Note: the PDK is modified. The flow below ran on ASAP7 with modified .lib files, in which the cells' delays, pin capacitances and power were randomly rescaled. The results are therefore not those of the original ASAP7. The other PDK files (.lef, .gds, wire RC) are unchanged.

--- config.mk ---
export PLATFORM = asap7
export DESIGN_NAME = demux_1n_stream_flat
export DESIGN_NICKNAME = d
export VERILOG_FILES = /design/src/rtl/demux_1n_stream_pkg.sv /design/src/rtl/demux_1n_stream_if.sv /design/src/rtl/demux_1n_stream_onehot_dec.sv /design/src/rtl/demux_1n_stream.sv /design/src/flat_wrapper.sv
export SDC_FILE = /design/constraint.sdc
export NUM_CORES = 1
export LEC_CHECK = 0
export ABC_AREA = 1
export BUFFER_PORTS_ARGS = -buffer_cell BUFx2_ASAP7_75t_R
export CAP_MARGIN = 20
export CORE_ASPECT_RATIO = 0.6
export CORE_MARGIN = 2.5
export CORE_UTILIZATION = 30
export CORNER = TC
export DETAILED_ROUTE_END_ITERATION = 16
export GPL_TIMING_DRIVEN = 0
export PLACE_DENSITY_LB_ADDON = 0.25
export SYNTH_ARGS = -nofsm -noshare
export SYNTH_HDL_FRONTEND = slang
export SYNTH_HIERARCHICAL = 1
export SYNTH_MINIMUM_KEEP_SIZE = 0
export SYNTH_SLANG_ARGS = --single-unit
export TC_NLDM_LIB_FILES = /design/modified/asap7sc7p5t_AO_RVT_TT_nldm_211120.lib /design/modified/asap7sc7p5t_INVBUF_RVT_TT_nldm_220122.lib /design/modified/asap7sc7p5t_OA_RVT_TT_nldm_211120.lib /design/modified/asap7sc7p5t_SIMPLE_RVT_TT_nldm_211120.lib /design/modified/asap7sc7p5t_SEQ_RVT_TT_nldm_220123.lib
export TNS_END_PERCENT = 10
--- constraint.sdc ---
# times in ps, capacitances in fF
create_clock -name clk -period 230 [get_ports clk]
set_clock_uncertainty 20 [all_clocks]
set_input_delay 0 -clock clk [delete_from_list [all_inputs] [get_ports clk]]
set_output_delay 0 -clock clk [all_outputs]
set_load 2 [all_outputs]
--- src/rtl/demux_1n_stream_pkg.sv ---
// Shared constants and helpers for the 1-to-N stream demultiplexer.
package demux_pkg;

    localparam int unsigned DROP_CNT_W = 16;
    localparam logic [DROP_CNT_W-1:0] DROP_SAT = {DROP_CNT_W{1'b1}};

    // Ceiling log2 for elaboration-time width derivation (n >= 2).
    function automatic int unsigned clog2(input int unsigned n);
        int unsigned r;
        int unsigned v;
        r = 0;
        v = n - 1;
        while (v != 0) begin
            r = r + 1;
            v = v >> 1;
        end
        return r;
    endfunction

endpackage

--- src/rtl/demux_1n_stream_if.sv ---
// Single-producer input stream plus N per-channel output streams of the demux.
interface demux_1n_stream_if
    import demux_pkg::*;
#(
    parameter int unsigned DATA_W = 8,
    parameter int unsigned N_OUT  = 8,
    parameter int unsigned SEL_W  = clog2(N_OUT)
);

    logic [DATA_W-1:0]       in_data;
    logic [SEL_W-1:0]        in_sel;
    logic                    in_bcast;
    logic                    in_valid;
    logic                    in_ready;
    logic [N_OUT*DATA_W-1:0] out_data;
    logic [N_OUT-1:0]        out_valid;
    logic [N_OUT-1:0]        out_ready;

    // Producer and consumer side (the testbench / surrounding fabric).
    modport master (
        output in_data, in_sel, in_bcast, in_valid, out_ready,
        input  in_ready, out_data, out_valid
    );

    // The demultiplexer itself.
    modport slave (
        input  in_data, in_sel, in_bcast, in_valid, out_ready,
        output in_ready, out_data, out_valid
    );

endinterface

--- src/rtl/demux_1n_stream_onehot_dec.sv ---
// Combinational select decoder: one-hot, all-ones for broadcast, empty plus drop flag when out of range.
module onehot_dec
    import demux_pkg::*;
#(
    parameter int unsigned N_OUT = 8,
    parameter int unsigned SEL_W = clog2(N_OUT)
) (
    input  logic [SEL_W-1:0] sel,
    input  logic             en,
    input  logic             all,
    output logic [N_OUT-1:0] onehot,
    output logic             drop_c
);

    localparam logic [SEL_W:0] N_OUT_X = (SEL_W+1)'(N_OUT);

    logic in_range_c;

    assign in_range_c = ({1'b0, sel} < N_OUT_X);
    assign drop_c     = en & ~all & ~in_range_c;

    // Out-of-range sel matches no index, so it naturally decodes to zero.
    always_comb begin
        onehot = '0;
        for (int unsigned k = 0; k < N_OUT; k++) begin
            if (en && (all || (sel == SEL_W'(k)))) begin
                onehot[k] = 1'b1;
            end
        end
    end

endmodule

--- src/rtl/demux_1n_stream.sv ---
// 1-to-N stream demultiplexer with a single holding stage and per-channel retire.
module demux_1n_stream
    import demux_pkg::*;
#(
    parameter int unsigned DATA_W   = 8,
    parameter int unsigned N_OUT    = 8,
    parameter int unsigned SEL_W    = clog2(N_OUT),
    parameter int unsigned BCAST_EN = 1
) (
    input  logic                  clk,
    input  logic                  rst_n,
    demux_1n_stream_if.slave      bus,
    output logic [DROP_CNT_W-1:0] drop_cnt,
    output logic                  busy
);

    logic [DATA_W-1:0]     hold_data_q, hold_data_d;
    logic [N_OUT-1:0]      pending_q,   pending_d;
    logic [DROP_CNT_W-1:0] drop_cnt_q,  drop_cnt_d;
    logic                  busy_q,      busy_d;

    logic                  accept_c;
    logic                  bcast_c;
    logic                  drop_c;
    logic [N_OUT-1:0]      dest_mask_c;

    // Ready whenever every still-owed channel takes its beat this cycle.
    assign bus.in_ready = ((pending_q & ~bus.out_ready) == '0);
    assign accept_c     = bus.in_valid & bus.in_ready;
    assign bcast_c      = bus.in_bcast & (BCAST_EN != 0);

    onehot_dec #(
        .N_OUT (N_OUT),
        .SEL_W (SEL_W)
    ) u_dec (
        .sel    (bus.in_sel),
        .en     (accept_c),
        .all    (bcast_c),
        .onehot (dest_mask_c),
        .drop_c (drop_c)
    );

    // Next state: retire per channel, a new accept overwrites the whole mask.
    always_comb begin
        hold_data_d = hold_data_q;
        pending_d   = pending_q & ~bus.out_ready;
        drop_cnt_d  = drop_cnt_q;
        if (accept_c) begin
            hold_data_d = bus.in_data;
            pending_d   = dest_mask_c;
            if (drop_c && (drop_cnt_q != DROP_SAT)) begin
                drop_cnt_d = drop_cnt_q + DROP_CNT_W'(1);
            end
        end
        busy_d = (pending_d != '0);
    end

    always_ff @(posedge clk or negedge rst_n) begin
        if (!rst_n) begin
            hold_data_q <= '0;
            pending_q   <= '0;
            drop_cnt_q  <= '0;
            busy_q      <= 1'b0;
        end else begin
            hold_data_q <= hold_data_d;
            pending_q   <= pending_d;
            drop_cnt_q  <= drop_cnt_d;
            busy_q      <= busy_d;
        end
    end

    assign bus.out_valid = pending_q;
    assign bus.out_data  = {N_OUT{hold_data_q}};
    assign drop_cnt      = drop_cnt_q;
    assign busy          = busy_q;

endmodule
--- src/flat_wrapper.sv ---
// flat-port wrapper written by rule: the top's interface ports become plain ports
module demux_1n_stream_flat import demux_pkg::*;
#(
    parameter int unsigned DATA_W   = 8,
    parameter int unsigned N_OUT    = 8,
    parameter int unsigned SEL_W    = clog2(N_OUT),
    parameter int unsigned BCAST_EN = 1
)
  (clk, rst_n, drop_cnt, busy, bus_in_data, bus_in_sel, bus_in_bcast, bus_in_valid, bus_out_ready, bus_in_ready, bus_out_data, bus_out_valid);
  demux_1n_stream_if #(.DATA_W(DATA_W), .N_OUT(N_OUT), .SEL_W(SEL_W)) bus_i ();
  input  logic clk;
  input  logic rst_n;
  output logic [DROP_CNT_W-1:0] drop_cnt;
  output logic busy;
  input wire logic [$bits(bus_i.in_data)-1:0] bus_in_data;
  input wire logic [$bits(bus_i.in_sel)-1:0] bus_in_sel;
  input wire logic [$bits(bus_i.in_bcast)-1:0] bus_in_bcast;
  input wire logic [$bits(bus_i.in_valid)-1:0] bus_in_valid;
  input wire logic [$bits(bus_i.out_ready)-1:0] bus_out_ready;
  output wire logic [$bits(bus_i.in_ready)-1:0] bus_in_ready;
  output wire logic [$bits(bus_i.out_data)-1:0] bus_out_data;
  output wire logic [$bits(bus_i.out_valid)-1:0] bus_out_valid;
  assign bus_i.in_data = bus_in_data;
  assign bus_i.in_sel = bus_in_sel;
  assign bus_i.in_bcast = bus_in_bcast;
  assign bus_i.in_valid = bus_in_valid;
  assign bus_i.out_ready = bus_out_ready;
  assign bus_in_ready = bus_i.in_ready;
  assign bus_out_data = bus_i.out_data;
  assign bus_out_valid = bus_i.out_valid;
  demux_1n_stream #(.DATA_W(DATA_W), .N_OUT(N_OUT), .SEL_W(SEL_W), .BCAST_EN(BCAST_EN)) u_core (.clk(clk), .rst_n(rst_n), .bus(bus_i), .drop_cnt(drop_cnt), .busy(busy));
endmodule
--- asap7_excerpts/config.mk ---
# Excerpt of asap7/config.mk
# The design's config.mk overrides what is set with ?=.
export DONT_USE_CELLS          = *x1p*_ASAP7* *xp*_ASAP7*
export DONT_USE_CELLS          += SDF* ICG*
export MIN_ROUTING_LAYER       ?= M2
export MIN_CLK_ROUTING_LAYER   ?= M4
export MAX_ROUTING_LAYER       ?= M7
--- asap7_excerpts/tech.lef ---
# Excerpt of asap7/lef/asap7_tech_1x_201209.lef
LAYER M1
  TYPE ROUTING ;
  DIRECTION VERTICAL ;
  PITCH 0.036 ;
  WIDTH 0.018 ;
END M1
LAYER M2
  TYPE ROUTING ;
  DIRECTION HORIZONTAL ;
  WIDTH 0.018 ;
  PITCH 0.045 0.036 ;
END M2
LAYER M3
  TYPE ROUTING ;
  DIRECTION VERTICAL ;
  PITCH 0.036 ;
  WIDTH 0.018 ;
END M3
LAYER M4
  TYPE ROUTING ;
  DIRECTION HORIZONTAL ;
  PITCH 0.048 ;
  WIDTH 0.024 ;
END M4
LAYER M5
  TYPE ROUTING ;
  DIRECTION VERTICAL ;
  PITCH 0.048 ;
  WIDTH 0.024 ;
END M5
LAYER M6
  TYPE ROUTING ;
  DIRECTION HORIZONTAL ;
  PITCH 0.064 ;
  WIDTH 0.032 ;
END M6
LAYER M7
  TYPE ROUTING ;
  DIRECTION VERTICAL ;
  PITCH 0.064 ;
  WIDTH 0.032 ;
  TYPE ROUTING ;
  DIRECTION VERTICAL ;
END M7
# Excerpt of asap7/lef/asap7sc7p5t_28_R_1x_220121a.lef
SITE asap7sc7p5t
  CLASS CORE ;
  SIZE 0.054 BY 0.270 ;
END asap7sc7p5t
--- asap7_excerpts/setRC.tcl ---
# Excerpt of asap7/setRC.tcl
# Resistance in kohm and capacitance in fF, per um of wire. Final timing uses extracted values instead.
set_layer_rc -layer M2 -resistance 4.62311E-02 -capacitance 1.84542E-01
set_layer_rc -layer M3 -resistance 3.63251E-02 -capacitance 1.53955E-01
set_layer_rc -layer M4 -resistance 2.03083E-02 -capacitance 1.89434E-01
set_layer_rc -layer M5 -resistance 1.93005E-02 -capacitance 1.71593E-01
set_layer_rc -layer M6 -resistance 1.18619E-02 -capacitance 1.76146E-01
set_layer_rc -layer M7 -resistance 1.25311E-02 -capacitance 1.47030E-01
set_wire_rc -signal -resistance 3.23151E-02 -capacitance 1.73323E-01
set_wire_rc -clock -resistance 5.13971E-02 -capacitance 1.44549E-01
--- asap7_excerpts/modified/cells.lib ---
/* modified .lib: these are not the original PDK's values */
/* An excerpt, not the whole library; the values are the modified ones that the flow read. It holds,
   for a selection of cell families, the type with the most total area after synthesis (run 1). It
   also covers part of the worst setup path after synthesis (run 1). Delay tables are given for some
   arcs of that path, cut to the rows and columns near its slews and loads. Of an arc's conditions,
   only those that set its delay on the path are kept. Further tables are examples, with their first
   few index points only. Units and nominal conditions, the same in each file, are given once. Other
   cells, attributes and tables are omitted. */
/* /design/modified/asap7sc7p5t_AO_RVT_TT_nldm_211120.lib (modified) */
library (asap7sc7p5t_AO_RVT_TT_nldm_211120) {
  delay_model : table_lookup;
  capacitive_load_unit (1,ff);
  leakage_power_unit : "1pW";
  time_unit : "1ps";
  voltage_unit : "1V";
  nom_voltage : 0.7;
  lu_table_template (delay_template_7x7_x1) {
    variable_1 : input_net_transition;
    variable_2 : total_output_net_capacitance;
  }
  cell (AOI21x1_ASAP7_75t_R) {
    area : 0.11664;
    leakage_power () {
      value : 86.3321;
    }
    pin (Y) {
      direction : output;
      function : "(!A1 * !B) + (!A2 * !B)";
      max_capacitance : 23.04;
      timing () {
        related_pin : "B";
        timing_sense : negative_unate;
        timing_type : combinational;
        when : "(A1 * !A2)";
        cell_rise (delay_template_7x7_x1) {
          index_1 ("20, 40");
          index_2 ("0.36, 0.72");
          values ( \
            "9.54628, 10.8628", \
            "12.2914, 13.9941" \
          );
        }
      }
    }
    pin (A1) {
      direction : input;
      capacitance : 0.767639;
    }
    pin (A2) {
      direction : input;
      capacitance : 0.664669;
    }
    pin (B) {
      direction : input;
      capacitance : 0.782715;
    }
  }
}
/* /design/modified/asap7sc7p5t_INVBUF_RVT_TT_nldm_220122.lib (modified) */
library (asap7sc7p5t_INVBUF_RVT_TT_nldm_211120) {
  lu_table_template (delay_template_7x7_x1) {
    variable_1 : input_net_transition;
    variable_2 : total_output_net_capacitance;
  }
  power_lut_template (power_template_7x7_x1) {
    variable_1 : input_transition_time;
    variable_2 : total_output_net_capacitance;
  }
  cell (BUFx2_ASAP7_75t_R) {
    area : 0.0729;
    leakage_power () {
      value : 143.247;
    }
    pin (Y) {
      direction : output;
      function : "A";
      max_capacitance : 92.16;
      timing () {
        related_pin : "A";
        timing_sense : positive_unate;
        timing_type : combinational;
        cell_rise (delay_template_7x7_x1) {
          index_1 ("5, 10");
          index_2 ("1.44, 2.88, 5.76");
          values ( \
            "9.94068, 11.8869, 15.3941", \
            "10.9842, 12.8895, 16.4609" \
          );
        }
      }
      internal_power () {
        related_pin : "A";
        rise_power (power_template_7x7_x1) {
          index_1 ("5, 10, 20");
          index_2 ("1.44, 2.88");
          values ( \
            "0.246786, 0.258588", \
            "0.24161, 0.252432", \
            "0.230837, 0.237745" \
          );
        }
      }
    }
    pin (A) {
      direction : input;
      capacitance : 0.491537;
    }
  }
  cell (INVx1_ASAP7_75t_R) {
    area : 0.04374;
    leakage_power () {
      value : 43.485;
    }
    pin (Y) {
      direction : output;
      function : "!A";
      max_capacitance : 46.08;
    }
    pin (A) {
      direction : input;
      capacitance : 0.440149;
    }
  }
  cell (INVx2_ASAP7_75t_R) {
    area : 0.05832;
    pin (Y) {
      direction : output;
      function : "!A";
      max_capacitance : 92.16;
      timing () {
        related_pin : "A";
        timing_sense : negative_unate;
        timing_type : combinational;
        cell_fall (delay_template_7x7_x1) {
          index_1 ("10, 20, 40");
          index_2 ("5.76, 11.52");
          values ( \
            "12.7681, 21.0178", \
            "15.9339, 24.1376", \
            "21.3237, 30.5915" \
          );
        }
      }
    }
    pin (A) {
      direction : input;
      capacitance : 0.846895;
    }
  }
}
/* /design/modified/asap7sc7p5t_OA_RVT_TT_nldm_211120.lib (modified) */
library (asap7sc7p5t_OA_RVT_TT_nldm_211120) {
  lu_table_template (delay_template_7x7_x1) {
    variable_1 : input_net_transition;
    variable_2 : total_output_net_capacitance;
  }
  power_lut_template (power_template_7x7_x1) {
    variable_1 : input_transition_time;
    variable_2 : total_output_net_capacitance;
  }
  cell (OAI21x1_ASAP7_75t_R) {
    area : 0.11664;
    leakage_power () {
      value : 93.857;
    }
    pin (Y) {
      direction : output;
      function : "(!A1 * !A2) + (!B)";
      max_capacitance : 46.08;
      internal_power () {
        related_pin : "B";
        when : "(!A1 * A2)";
        rise_power (power_template_7x7_x1) {
          index_1 ("5, 10, 20");
          index_2 ("0.72, 1.44");
          values ( \
            "0.391018, 0.395218", \
            "0.379629, 0.387235", \
            "0.374679, 0.376902" \
          );
        }
      }
    }
    pin (A1) {
      direction : input;
      capacitance : 1.01228;
    }
    pin (A2) {
      direction : input;
      capacitance : 0.866772;
    }
    pin (B) {
      direction : input;
      capacitance : 1.13813;
    }
  }
  cell (OAI22x1_ASAP7_75t_R) {
    area : 0.1458;
    pin (Y) {
      direction : output;
      function : "(!A1 * !A2) + (!B1 * !B2)";
      max_capacitance : 46.08;
      timing () {
        related_pin : "A1";
        timing_sense : negative_unate;
        timing_type : combinational;
        when : "(!A2 * B1 * !B2)";
        cell_fall (delay_template_7x7_x1) {
          index_1 ("5, 10, 20");
          index_2 ("0.72, 1.44");
          values ( \
            "4.87434, 5.98773", \
            "5.72888, 6.82868", \
            "7.34379, 8.5798" \
          );
        }
      }
    }
    pin (A1) {
      direction : input;
      capacitance : 0.973946;
    }
    pin (A2) {
      direction : input;
      capacitance : 1.09946;
    }
    pin (B1) {
      direction : input;
      capacitance : 0.890661;
    }
    pin (B2) {
      direction : input;
      capacitance : 1.02083;
    }
  }
}
/* /design/modified/asap7sc7p5t_SIMPLE_RVT_TT_nldm_211120.lib (modified) */
library (asap7sc7p5t_SIMPLE_RVT_TT_nldm_211120) {
  lu_table_template (delay_template_7x7_x1) {
    variable_1 : input_net_transition;
    variable_2 : total_output_net_capacitance;
  }
  cell (AND2x2_ASAP7_75t_R) {
    area : 0.08748;
    leakage_power () {
      value : 106.348;
    }
    pin (Y) {
      direction : output;
      function : "(A * B)";
      max_capacitance : 92.16;
      timing () {
        related_pin : "A";
        timing_sense : positive_unate;
        timing_type : combinational;
        cell_fall (delay_template_7x7_x1) {
          index_1 ("5, 10");
          index_2 ("1.44, 2.88, 5.76");
          values ( \
            "15.3938, 17.8054, 21.9003", \
            "16.7283, 19.2143, 23.2503" \
          );
        }
      }
    }
    pin (A) {
      direction : input;
      capacitance : 0.357661;
    }
    pin (B) {
      direction : input;
      capacitance : 0.389478;
    }
  }
  cell (NAND2x1_ASAP7_75t_R) {
    area : 0.08748;
    leakage_power () {
      value : 58.3907;
    }
    pin (Y) {
      direction : output;
      function : "(!A) + (!B)";
      max_capacitance : 46.08;
    }
    pin (A) {
      direction : input;
      capacitance : 0.802048;
    }
    pin (B) {
      direction : input;
      capacitance : 0.802168;
    }
  }
  cell (NAND2x2_ASAP7_75t_R) {
    area : 0.1458;
    pin (Y) {
      direction : output;
      function : "(!A) + (!B)";
      max_capacitance : 92.16;
      timing () {
        related_pin : "A";
        timing_sense : negative_unate;
        timing_type : combinational;
        cell_rise (delay_template_7x7_x1) {
          index_1 ("5, 10");
          index_2 ("1.44, 2.88");
          values ( \
            "7.62792, 9.87463", \
            "8.88111, 11.0972" \
          );
        }
      }
    }
    pin (A) {
      direction : input;
      capacitance : 1.55686;
    }
    pin (B) {
      direction : input;
      capacitance : 1.65201;
    }
  }
  cell (NOR2x1_ASAP7_75t_R) {
    area : 0.08748;
    leakage_power () {
      value : 54.9821;
    }
    pin (Y) {
      direction : output;
      function : "(!A * !B)";
      max_capacitance : 46.08;
      timing () {
        related_pin : "A";
        timing_sense : negative_unate;
        timing_type : combinational;
        cell_fall (delay_template_7x7_x1) {
          index_1 ("10, 20");
          index_2 ("0.72, 1.44");
          values ( \
            "9.64105, 11.9134", \
            "12.5681, 15.1127" \
          );
        }
      }
    }
    pin (A) {
      direction : input;
      capacitance : 0.781061;
    }
    pin (B) {
      direction : input;
      capacitance : 0.7934;
    }
  }
  cell (OR2x2_ASAP7_75t_R) {
    area : 0.08748;
    leakage_power () {
      value : 127.658;
    }
    pin (Y) {
      direction : output;
      function : "(A) + (B)";
      max_capacitance : 92.16;
      timing () {
        related_pin : "A";
        timing_sense : positive_unate;
        timing_type : combinational;
        cell_rise (delay_template_7x7_x1) {
          index_1 ("5, 10, 20");
          index_2 ("1.44, 2.88");
          values ( \
            "16.4473, 19.4463", \
            "18.0155, 21.0287", \
            "21.0089, 23.9833" \
          );
        }
      }
    }
    pin (A) {
      direction : input;
      capacitance : 0.461112;
    }
    pin (B) {
      direction : input;
      capacitance : 0.473895;
    }
  }
  cell (TIEHIx1_ASAP7_75t_R) {
    area : 0.04374;
    leakage_power () {
      value : 0.534868;
    }
    pin (H) {
      direction : output;
      function : "1";
    }
  }
  cell (XOR2x2_ASAP7_75t_R) {
    area : 0.16038;
    leakage_power () {
      value : 179.471;
    }
    pin (Y) {
      direction : output;
      function : "(A * !B) + (!A * B)";
      max_capacitance : 92.16;
      timing () {
        related_pin : "A";
        timing_sense : positive_unate;
        timing_type : combinational;
        when : "!B";
        cell_rise (delay_template_7x7_x1) {
          index_1 ("5, 10, 20");
          index_2 ("1.44, 2.88, 5.76");
          values ( \
            "12.5425, 14.6697, 18.3153", \
            "13.1994, 15.3251, 18.9706", \
            "14.4173, 16.533, 20.1659" \
          );
        }
      }
    }
    pin (A) {
      direction : input;
      capacitance : 0.865587;
    }
    pin (B) {
      direction : input;
      capacitance : 0.913709;
    }
  }
}
/* /design/modified/asap7sc7p5t_SEQ_RVT_TT_nldm_220123.lib (modified) */
library (asap7sc7p5t_SEQ_RVT_TT_nldm_220123) {
  lu_table_template (delay_template_7x7) {
    variable_1 : input_net_transition;
    variable_2 : total_output_net_capacitance;
  }
  power_lut_template (passive_power_template_7x1) {
    variable_1 : input_transition_time;
  }
  cell (DFFASRHQNx1_ASAP7_75t_R) {
    area : 0.37908;
    leakage_power () {
      value : 227.958;
    }
    pin (QN) {
      direction : output;
      function : "IQN";
      max_capacitance : 46.08;
      timing () {
        related_pin : "CLK";
        timing_sense : non_unate;
        timing_type : rising_edge;
        cell_rise (delay_template_7x7) {
          index_1 ("5, 10");
          index_2 ("1.44, 2.88, 5.76");
          values ( \
            "29.9305, 34.4508, 41.9276", \
            "30.8437, 35.3671, 42.8444" \
          );
        }
      }
    }
    pin (CLK) {
      direction : input;
      capacitance : 0.467528;
      internal_power () {
        when : "(!D * !RESETN * !SETN * !QN)";
        rise_power (passive_power_template_7x1) {
          index_1 ("5, 10");
          values ( \
            "0.37382, 0.369751" \
          );
        }
      }
    }
    pin (D) {
      direction : input;
      capacitance : 0.567296;
    }
    pin (RESETN) {
      direction : input;
      capacitance : 0.747188;
    }
    pin (SETN) {
      direction : input;
      capacitance : 1.09024;
    }
    ff (IQN,IQNN) {
      clear : "!SETN";
      clocked_on : "CLK";
      next_state : "!D";
      preset : "!RESETN";
    }
  }
}
(results with the modified .lib)
# The excerpt's cells in the synthesized netlist (run 1)
[synth_cells_by_type]
columns = ["cell", "n", "area_um2"]
rows = [
  ["DFFASRHQNx1", 33, 12.510],
  ["BUFx2", 65, 4.738],
  ["OAI21x1", 22, 2.566],
  ["XOR2x2", 12, 1.925],
  ["NAND2x1", 21, 1.837],
  ["INVx1", 38, 1.662],
  ["AND2x2", 12, 1.050],
  ["AOI21x1", 8, 0.933],
  ["NOR2x1", 9, 0.787],
  ["OR2x2", 8, 0.700],
  ["OAI22x1", 4, 0.583],
  ["INVx2", 9, 0.525],
  ["NAND2x2", 3, 0.437],
  ["TIEHIx1", 1, 0.044],
  ["types not in the excerpt (14)", 41, 5.409],
  ["all cells", 286, 35.706],
]

# Cell delays on the worst setup path before layout (run 1)
# No wires, ideal clock.
[synth_path_start]
kind = "flip-flop to flip-flop"
launch_clk_at_ps = 0.0
[synth_path_arcs]
columns = ["cell", "pins", "edges", "in_slew_ps", "load_cap_fF", "arc_delay_ps"]
rows = [
  ["DFFASRHQNx1", "CLK->QN", "rise->rise", 0.0, 1.85, 30.3],
  ["OAI22x1", "A1->Y", "rise->fall", 15.9, 0.78, 6.8],
  ["NOR2x1", "A->Y", "fall->rise", 7.6, 3.38, 19.1],
  ["NAND3x2", "A->Y", "rise->fall", 30.6, 7.03, 16.8],
  ["INVx3", "A->Y", "fall->rise", 23.2, 3.96, 13.3],
  ["INVx2", "A->Y", "rise->fall", 15.4, 6.25, 15.2],
  ["AOI21x1", "B->Y", "fall->rise", 20.5, 0.44, 9.9],
  ["INVx1", "A->Y", "rise->fall", 10.6, 1.00, 7.8],
  ["OAI21x1", "A1->Y", "fall->rise", 8.5, 1.32, 7.3],
  ["NOR2x1", "A->Y", "rise->fall", 11.2, 0.35, 8.8],
  ["AND2x2", "A->Y", "fall->fall", 8.1, 1.50, 16.3],
  ["NAND2x2", "A->Y", "fall->rise", 7.9, 0.57, 7.0],
]
[synth_path_end]
arrival_ps = 158.6
t_required_ps = 200.2
setup_slack_ps = 41.6

(results with the modified .lib)
==> summary.md, run 1 <==
| Metric | Value |
|---|---|
| CTS Buffer Depth | `2` |
| Clock sink count | `33` |
| Cts bufs inserted | `5` |
| Nets | `529` |
| Layout area overhead | `48.1%` |
| Leak pwr | `around 39 nW` |
| Post-route minimum period | `roughly 210 ps` |
| Pwr per Cell Area | `roughly 30,000 nW/um^2` |
| Final setup vio count | `0` |
| Remaining antenna violation count | `0` |
| Die X | `between 15 and 20 microns` |
| HPWL after detailed placement | `slightly above 800 microns` |
| # rows | `30` |
| Share of cells above drive strength 1 | `0.625` |
| Avg Cell Area, Syn | `approximately 0.12 sq um` |
| Slew Limit Fails | `0` |
| Initial DRC count | `between 40 and 50` |
| Seq cells post-synth | `33` |
| GRT Total Usage | `0.0481` |
| Wire length per cell | `1.78 microns` |
| Final worst-path cycle share | `0.904` |
| R2r startpoint | `u_core/bus.out_valid[5]` |
| Number of diodes | `0` |
| GRT overflow | `0` |
| Final Power | `~1.6 mW` |
| Die Y | `13.5 microns` |
| Area of the mapped netlist | `~36 sq um` |
| Worst setup path endpoint | `u_core/busy` |
| Max_cap viols | `0` |
| CORE AREA | `around 110 sq um` |
| Yosys warnings | `34` |
| Initial Util | `0.314` |
| Gpl congestion | `0.530` |
| Max FO, Critical Path | `9` |
| Critical path class | `flop to flop` |
| Slew @ Worst Pin | `roughly 96 ps` |
| Worst VDD drop | `6.75 mV` |
| Top cell type by total area after synthesis | `DFFASRHQNx1` |
| Drt first pass iters | `4` |
| DRC Markers | `0` |
| Reg2reg end | `u_core/busy` |
| Worst setup SP type | `flop` |
| Max_slew headroom | `0.701` |
| Vias/cell | `between 5 and 6` |
| Final hold vios | `0` |
| Global-route wire length before repair | `between 1500 and 2000 microns` |
| Post-synth top area share | `0.350` |
| CP required | `238 ps` |
| Syn Inst Count | `roughly 290` |
| Sequential element share of the synthesized area | `0.350` |
| Vias in the first global route | `~2,900` |
| Status | `completed` |
| Root Buffer | `BUFx4` |
| Synth area leaders | `DFFASRHQNx1 35%, BUFx2 13%, OAI21x1 7.2%` |
| Crit path DAT | `roughly 220 ps` |
| H-tree Lvls | `2` |
| PortBufs | `110` |
| Die area | `approximately 260 sq um` |
| Fmax | `around 4800 MHz` |
| Total length of routed wires | `around 1000 microns` |
| Worst Reg-to-Reg Cells | `12` |
| CTS tree | `built` |
| Io pins | `between 100 and 150` |
| Largest net degree at the start of global routing | `34` |
| # fillers | `approximately 620` |
| TNS Setup | `0 ps` |
| Reg clk slew, reported paths | `between 10 and 15 ps` |
| Crit end category | `flop` |
| Clock latency on the worst-skew pair | `31 ps` |
| Library cells used by synthesis | `28` |
| RSZ-0062 raised after global routing | `no` |
| Total number of vias | `slightly below 3,000` |
| Launch point of the worst path | `u_core/bus.out_valid[5]` |
| R2r setup slk | `22 ps` |
| Worst hold path class | `input port to asynchronous set/reset pin` |
-- state kept, by name, summed over array words and instances, names as in the netlist --
| signal | cells |
|---|---|
| u_core/drop_cnt | 16 |
| u_core/hold_data_q | 8 |
| u_core/bus.out_valid | 8 |
| u_core/busy | 1 |
-- critical path, stage by stage, from the launching register on --
cell,delay (ps)
DFFASRHQNx1,35
OAI22x1,11
NOR2x1,20
NAND3x2,19
INVx3,14
INVx2,19
AOI21x1,9
BUFx2,11
INVx1,7
OAI21x1,6
NOR2x1,9
AND2x2,16
NAND2x2,5
-- layout make-up --
type                       count  area [sq um]  share of cell area
buffer                        71          5.61               0.106
clock buffer                   7         0.700              0.0132
clock inverter                 1         0.102             0.00193
inverter                      49          2.33              0.0441
multi-input combinational    131          15.2               0.287
sequential                    33          12.5               0.237
tap                           60          1.75              0.0331
tie                           34          1.49              0.0281
timing repair buffer         181          13.2               0.250
-- what timing repair did --
item / 4_1_cts / 5_1_grt
setup buffers: 0 / 1
endpoints found under the hold margin: 50 / 0
hold buffers: 70 / 0
setup endpoints to repair: 0 / 2
resized for setup: 0 / 0
-- worst min-delay path by stage --
stage | start | endpoint
2_1_floorplan | rst_n | u_core/bus.out_valid[0]
3_3_place_gp | bus_out_ready[6] | u_core/bus.out_valid[6]
3_5_place_dp | bus_out_ready[7] | u_core/bus.out_valid[7]
4_1_cts | bus_in_bcast | u_core/bus.out_valid[5]
5_1_grt | bus_in_data[7] | u_core/hold_data_q[7]
6_report | rst_n | u_core/drop_cnt[9]
-- layer usage --
metal / up-vias / track usage / wire length [microns]
M6: 0 / 0 / 0
M7: - / 0 / 0
M3: 151 / 0.0822 / 393
M5: 0 / 0.0144 / 57
M1: 1207 / - / -
M2: 1526 / 0.105 / 424
M4: 51 / 0.0351 / 136
-- layout by cell type, fill, tap and decap left out, drive strengths merged, types with 4 or more instances in the layout --
cell,instances
OAI21,22
DFFASRHQN,33
BUF,259
INV,50
NOR2,12
OA21,5
NAND2,24
OAI22,4
AO21,9
AND2,12
NAND3,11
XOR2,12
OR2,8
AOI21,8
TIEHI,33
-- through the flow --
| step | util | std cells | setup WS, ps | cell area (sq um) | hold WS [ps] |
|---|---|---|---|---|---|
| after detailed placement | 0.412 | 488 | 17.3 | 46.9 | 1.92 |
| after global placement | 0.412 | 488 | 19.4 | 46.9 | 2.08 |
| final | 0.465 | 567 | 22.2 | 52.9 | 1.24 |
| after CTS | 0.464 | 566 | 8.51 | 52.8 | 1.57 |
| after floorplan | - | 318 | 41.6 | 37.1 | -31.2 |
| after global routing | 0.465 | 567 | 10.1 | 52.9 | 2.61 |
-- where the power goes --
group	switching, mW	internal (mW)
Sequential	0.0344	0.302
Clock	0.0610	0.0781
Combinational	0.443	0.687
-- synthesized netlist by cell type, drive strengths merged --
| library cell | count |
|---|---|
| AO21 | 9 |
| OR4 | 1 |
| AOI21 | 8 |
| TIEHI | 1 |
| AND3 | 1 |
| AND2 | 12 |
| TIELO | 1 |
| NOR2 | 12 |
| NAND3 | 11 |
| NAND2 | 24 |
| XOR2 | 12 |
| OAI21 | 22 |
| BUF | 71 |
| OAI22 | 4 |
| AND4 | 1 |
| INV | 49 |
| NOR3 | 1 |
| OR2 | 8 |
| OA21 | 5 |
| DFFASRHQN | 33 |
-- logic make-up after synthesis --
family / share of synthesized area
simple gates: 0.220
flops: 0.350
other cells: 0.00245
compound gates: 0.151
buf+inv: 0.223
xor+xnor: 0.0539
Power figures use the tool's default switching activity.
==> run 2: changes to the inputs <==
--- a/config.mk
+++ b/config.mk
@@ -10,7 +10,7 @@
 export CAP_MARGIN = 20
 export CORE_ASPECT_RATIO = 0.6
 export CORE_MARGIN = 2.5
-export CORE_UTILIZATION = 30
+export CORE_UTILIZATION = 51
 export CORNER = TC
 export DETAILED_ROUTE_END_ITERATION = 16
 export GPL_TIMING_DRIVEN = 0
(results with the modified .lib)
==> summary.md, run 2 (synthesis gave the netlist of run 1 again) <==
| Metric | Value |
|---|---|
| Number of diodes | `0 (unchanged)` |
| Root Buffer | `BUFx4 (unchanged)` |
| Final hold vios | `2 (was 0)` |
| Fmax | `4570 MHz (was 4810 MHz)` |
| Layout area overhead | `47.9% (was 48.1%)` |
| M4 WL post-DR | `150 microns (was 136 microns)` |
| DRC Markers | `0 (unchanged)` |
| R2r setup slk | `11 ps (was 22 ps)` |
| Non-filler cells, final | `557 (was 567)` |
| # fillers | `343 (was 623)` |
| Wire length per cell | `1.83 microns (was 1.78 microns)` |
| Most frequent cells in the layout | `246 x BUFx2, 38 x INVx1, 33 x DFFASRHQNx1, 33 x TIEHIx1, 22 x OAI21x1 (unchanged)` |
| Final worst-path cycle share | `0.952 (was 0.904)` |
| Failing checks | `negative hold slack` |
| Hold slack | `-2.36 ps (was 1.24 ps)` |
| Share of cells above drive strength 1 | `0.628 (was 0.625)` |
| Largest register FFs | `16 (unchanged)` |
| Max FO, Critical Path | `9 (unchanged)` |
| Leak pwr | `40.0 nW (was 39.5 nW)` |
| GRT Total Usage | `0.0659 (was 0.0481)` |
| RSZ-0062 raised after global routing | `no (unchanged)` |
| CTS Buffer Depth | `2 (unchanged)` |
| Global-route wire length before repair | `1530 microns (was 1570 microns)` |
| Layout Utilization | `0.791 (was 0.465)` |
| CORE AREA | `66.7 sq um (was 114 sq um)` |
| Initial Util | `0.535 (was 0.314)` |
| Die area | `181 sq um (was 257 sq um)` |
| Slew @ Worst Pin | `99.6 ps (was 95.6 ps)` |
| Clock sink count | `33 (unchanged)` |
| TNS Setup | `0 ps (unchanged)` |
| Design area | `52.8 sq um (was 52.9 sq um)` |
| PortBufs | `110 (unchanged)` |
| Nets | `533 (was 529)` |
| HPWL after detailed placement | `765 microns (was 812 microns)` |
| Die Y | `11.5 microns (was 13.5 microns)` |
| Io pins | `113 (unchanged)` |
| Post-CTS sizing | `0 (unchanged)` |
| Worst VDD drop | `26.8 mV (was 6.75 mV)` |
| Max_slew headroom | `0.689 (was 0.701)` |
| Vias/cell | `5.55 (was 5.18)` |
| Gpl congestion | `0.529 (was 0.530)` |
| Initial DRC count | `79 (was 41)` |
| Status | `finished, violations left (was completed)` |
| Remaining antenna violation count | `0 (unchanged)` |
| Placed Cells incl. Taps | `474 (was 488)` |
| Worst Reg-to-Reg Cells | `12 (unchanged)` |
| Launch point of the worst path | `u_core/bus.out_valid[5] (unchanged)` |
| R2r startpoint | `u_core/bus.out_valid[5] (unchanged)` |
| Crit path DAT | `226 ps (was 216 ps)` |
| Cts bufs inserted | `5 (unchanged)` |
| Pwr per Cell Area | `31,000 nW/um^2 (was 30,400 nW/um^2)` |
| Worst hold path class | `input port to asynchronous set/reset pin (unchanged)` |
| Clock latency on the worst-skew pair | `31 ps (about the same)` |
| Final setup vio count | `0 (unchanged)` |
| Wl on M2 | `374 microns (was 424 microns)` |
| Reg2reg end | `u_core/busy (unchanged)` |
| Largest net degree at the start of global routing | `34 (unchanged)` |
| Post-route minimum period | `219 ps (was 208 ps)` |
| Total length of routed wires | `1020 microns (was 1010 microns)` |
| Worst setup SP type | `flop (unchanged)` |
| Total number of vias | `3,091 (was 2,935)` |
| # rows | `23 (was 30)` |
| Area after DPL | `46.5 sq um (was 46.9 sq um)` |
| Crit end category | `flop (unchanged)` |
| M3 WL | `437 microns (was 393 microns)` |
| CTS tree | `built (unchanged)` |
| CP required | `237 ps (was 238 ps)` |
| Drt first pass iters | `2 (was 4)` |
| Commonest non-fill, non-tap cell in the layout | `BUFx2 (unchanged)` |
| Reg clk slew, reported paths | `13 ps (about the same)` |
| Critical path class | `flop to flop (unchanged)` |
| H-tree Lvls | `2 (unchanged)` |
| Vias in the first global route | `2,890 (was 2,878)` |
| Max_cap viols | `0 (unchanged)` |
| Die X | `15.8 microns (was 19.1 microns)` |
| GRT overflow | `0 (unchanged)` |
| Slew Limit Fails | `0 (unchanged)` |
-- run 2: cell types whose count changed in the layout (fill, tap and decap cells not counted), sizes merged --
cell / previous run / this run
BUF: 259 / 263
-- run 2: where the power goes --
group / leakage, nW / switching, mW / internal [mW]
clock network: 0.950 / 0.0588 / 0.0781
logic: 34.8 / 0.453 / 0.706
registers: 4.26 / 0.0359 / 0.303
total: 40.0 / 0.548 / 1.09
-- run 2: what timing repair did --
item	CTS	global route
setup buffers	0	5
setup endpoints to repair	0	2
hold buffers	70	0
hold endpoints to repair	50	0
-- run 2: critical path, cell delays in order (launching register included) --
cell and delay [ps]:
DFFASRHQNx1 35, OAI22x1 11, NOR2x1 20, NAND3x2 25, INVx3 15, INVx2 20, AOI21x1 9, BUFx2 11
INVx1 8, OAI21x1 6, NOR2x1 8, AND2x2 16, NAND2x2 6
-- run 2: layout make-up --
type | instances | area (sq um) | area share
multi-input combinational | 131 | 15.2 | 0.287
timing repair buffer | 185 | 13.6 | 0.257
sequential | 33 | 12.5 | 0.237
buffer | 71 | 5.61 | 0.106
inverter | 49 | 2.33 | 0.0442
tie | 34 | 1.49 | 0.0282
tap | 46 | 1.34 | 0.0254
clock buffer | 7 | 0.700 | 0.0133
clock inverter | 1 | 0.102 | 0.00193
-- run 2: per-layer routing --
metal / vias up / part of all wire / global-route usage
M1: 1215 / - / -
M2: 1611 / 0.37 / 0.140
M3: 205 / 0.43 / 0.122
M4: 60 / 0.15 / 0.0390
M5: 0 / 0.055 / 0.0212
M6: 0 / 0 / 0
M7: - / 0 / 0
-- run 2: through the flow --
step	setup WS [ps]	total power, mW
2_1_floorplan	41.6	1.05
3_3_place_gp	23.1	1.40
3_5_place_dp	22.7	1.41
4_1_cts	13.4	1.61
5_1_grt	1.08	1.70
6_report	11.0	1.63
-- run 2: how the worst max path moves through the flow --
stage                              to  slack, ps  depth (start not counted)
after floorplan           u_core/busy         42                         11
after CTS                 u_core/busy         13                         12
after global routing      u_core/busy          1                         12
final                     u_core/busy         11                         12
after global placement    u_core/busy         23                         11
after detailed placement  u_core/busy         23                         11
==> run 3: changes to the inputs <==
--- a/config.mk
+++ b/config.mk
@@ -15,6 +15,7 @@
 export DETAILED_ROUTE_END_ITERATION = 16
 export GPL_TIMING_DRIVEN = 0
 export PLACE_DENSITY_LB_ADDON = 0.25
+export RECOVER_POWER = 50
 export SYNTH_ARGS = -nofsm -noshare
 export SYNTH_HDL_FRONTEND = slang
 export SYNTH_HIERARCHICAL = 1
(results with the modified .lib)
==> summary.md, run 3 (synthesis gave the netlist of run 1 again) <==
| Metric | Value |
|---|---|
| Gpl congestion | `0.529 (unchanged)` |
| Die X | `15.8 microns (unchanged)` |
| CORE AREA | `66.7 sq um (unchanged)` |
| Io pins | `113 (unchanged)` |
| Worst VDD drop | `26.8 mV (about the same)` |
| Total number of vias | `3,091 (unchanged)` |
| Die area | `181 sq um (unchanged)` |
| Wl on M2 | `374 microns (unchanged)` |
| CTS Buffer Depth | `2 (unchanged)` |
| Leak pwr | `39.8 nW (was 40.0 nW)` |
| R2r setup slk | `11 ps (about the same)` |
| Root Buffer | `BUFx4 (unchanged)` |
| RSZ-0062 raised after global routing | `no (unchanged)` |
| Crit end category | `flop (unchanged)` |
| Crit path DAT | `226 ps (about the same)` |
| Launch point of the worst path | `u_core/bus.out_valid[5] (unchanged)` |
| Global-route wire length before repair | `1530 microns (unchanged)` |
| CTS tree | `built (unchanged)` |
| Post-route minimum period | `219 ps (unchanged)` |
| GRT Total Usage | `0.0659 (unchanged)` |
| Critical path class | `flop to flop (unchanged)` |
| Post-CTS sizing | `0 (unchanged)` |
| Share of cells above drive strength 1 | `0.618 (was 0.628)` |
| Initial Util | `0.535 (unchanged)` |
| Final setup vio count | `0 (unchanged)` |
| Largest register FFs | `16 (unchanged)` |
| DRC Markers | `0 (unchanged)` |
| Max_cap viols | `0 (unchanged)` |
| Initial DRC count | `79 (unchanged)` |
| Reg2reg end | `u_core/busy (unchanged)` |
| Vias in the first global route | `2,890 (unchanged)` |
| Largest net degree at the start of global routing | `34 (unchanged)` |
| Nets | `533 (unchanged)` |
| Layout area overhead | `47.7% (was 47.9%)` |
| HPWL after detailed placement | `765 microns (unchanged)` |
| Cts bufs inserted | `5 (unchanged)` |
| Worst hold path class | `input port to asynchronous set/reset pin (unchanged)` |
| Fmax | `4570 MHz (unchanged)` |
| Final hold vios | `2 (unchanged)` |
| Slew @ Worst Pin | `99.6 ps (unchanged)` |
| H-tree Lvls | `2 (unchanged)` |
| Die Y | `11.5 microns (unchanged)` |
| CP required | `237 ps (about the same)` |
| Final worst-path cycle share | `0.952 (unchanged)` |
| Total length of routed wires | `1020 microns (unchanged)` |
| Most frequent cells in the layout | `246 x BUFx2, 43 x INVx1, 33 x DFFASRHQNx1, 33 x TIEHIx1, 22 x OAI21x1 (was 246 x BUFx2, 38 x INVx1, 33 x DFFASRHQNx1, 33 x TIEHIx1, 22 x OAI21x1)` |
| Hold slack | `-2.36 ps (unchanged)` |
| Worst Reg-to-Reg Cells | `12 (unchanged)` |
| Status | `finished, violations left (unchanged)` |
| Max FO, Critical Path | `9 (unchanged)` |
| Number of diodes | `0 (unchanged)` |
| GRT overflow | `0 (unchanged)` |
| Clock sink count | `33 (unchanged)` |
| R2r startpoint | `u_core/bus.out_valid[5] (unchanged)` |
| Worst setup path endpoint | `u_core/busy (unchanged)` |
| Wire length per cell | `1.83 microns (unchanged)` |
| Max_slew headroom | `0.689 (unchanged)` |
| M4 WL post-DR | `150 microns (unchanged)` |
| PortBufs | `110 (unchanged)` |
| TNS Setup | `0 ps (unchanged)` |
| Worst setup SP type | `flop (unchanged)` |
| # rows | `23 (unchanged)` |
| Pwr per Cell Area | `31,000 nW/um^2 (about the same)` |
| Reg clk slew, reported paths | `13 ps (about the same)` |
| Vias/cell | `5.55 (unchanged)` |
| Slew Limit Fails | `0 (unchanged)` |
| Commonest non-fill, non-tap cell in the layout | `BUFx2 (unchanged)` |
| Layout Utilization | `0.790 (was 0.791)` |
| Drt first pass iters | `2 (unchanged)` |
| Clock latency on the worst-skew pair | `31 ps (about the same)` |
| M3 WL | `437 microns (unchanged)` |
| Remaining antenna violation count | `0 (unchanged)` |
| Failing checks | `negative hold slack (unchanged)` |
==> run 3: cell types whose count changed in the layout (fill, tap and decap cells not counted) <==
| cell | delta |
|---|---|
| INVx2 | -4 |
| INVx3 | -1 |
| INVx1 | +5 |
==> run 3: cell type report <==
| class | count | area [sq um] |
|---|---|---|
| Multi-Input combinational cell | 131 | 15.2 |
| Fill cell | 346 | 14.0 |
| Timing Repair Buffer | 185 | 13.6 |
| Sequential cell | 33 | 12.5 |
| Buffer | 71 | 5.61 |
| Inverter | 49 | 2.25 |
| Tie cell | 34 | 1.49 |
| Tap cell | 46 | 1.34 |
| Clock buffer | 7 | 0.700 |
| Clock inverter | 1 | 0.102 |
==> run 3: timing repair <==
| item | in CTS | in global routing |
|---|---|---|
| setup buffers | 0 | 5 |
| hold buffers | 70 | 0 |
| endpoints found under the hold margin | 50 | 0 |
| endpoints found under the setup margin | 0 | 2 |
==> run 3: metrics by stage <==
stage	worst slack [ps]	instances	hold WS, ps	power, mW	instance area [sq um]
final	11.0	557	-2.36	1.63	52.7
after CTS	13.4	552	0.287	1.61	52.4
after global routing	1.08	557	3.15	1.70	52.7
after floorplan	41.6	318	-31.2	1.05	37.1
after global placement	23.1	474	2.05	1.40	46.5
after detailed placement	22.7	474	2.39	1.41	46.5
==> run 3: critical path, stage by stage (launching register included) <==
cell         delay (ps)
DFFASRHQNx1          35
OAI22x1              11
NOR2x1               20
NAND3x2              25
INVx3                15
INVx2                20
AOI21x1               9
BUFx2                11
INVx1                 8
OAI21x1               6
NOR2x1                8
AND2x2               16
NAND2x2               6
==> run 3: worst min path at each step <==
stage / from / to / slack [ps]
after floorplan: rst_n / u_core/bus.out_valid[0] / -31
after global placement: bus_out_ready[7] / u_core/bus.out_valid[7] / 2
after detailed placement: bus_out_ready[7] / u_core/bus.out_valid[7] / 2
after CTS: bus_in_sel[1] / u_core/bus.out_valid[2] / 0.3
after global routing: rst_n / u_core/drop_cnt[9] / 3
final: rst_n / u_core/drop_cnt[9] / -2
==> run 3: report_power, final <==
group	internal, mW	switching, mW	total, mW
Clock	0.0781	0.0588	0.137
Sequential	0.303	0.0350	0.338
Combinational	0.705	0.453	1.16
==> run 3: metal layers <==
metal | vias to the layer above | track usage | share of wire
M7 | - | 0 | 0
M6 | 0 | 0 | 0
M5 | 0 | 0.0212 | 0.055
M4 | 60 | 0.0390 | 0.15
M3 | 205 | 0.122 | 0.43
M2 | 1611 | 0.140 | 0.37
M1 | 1215 | - | -
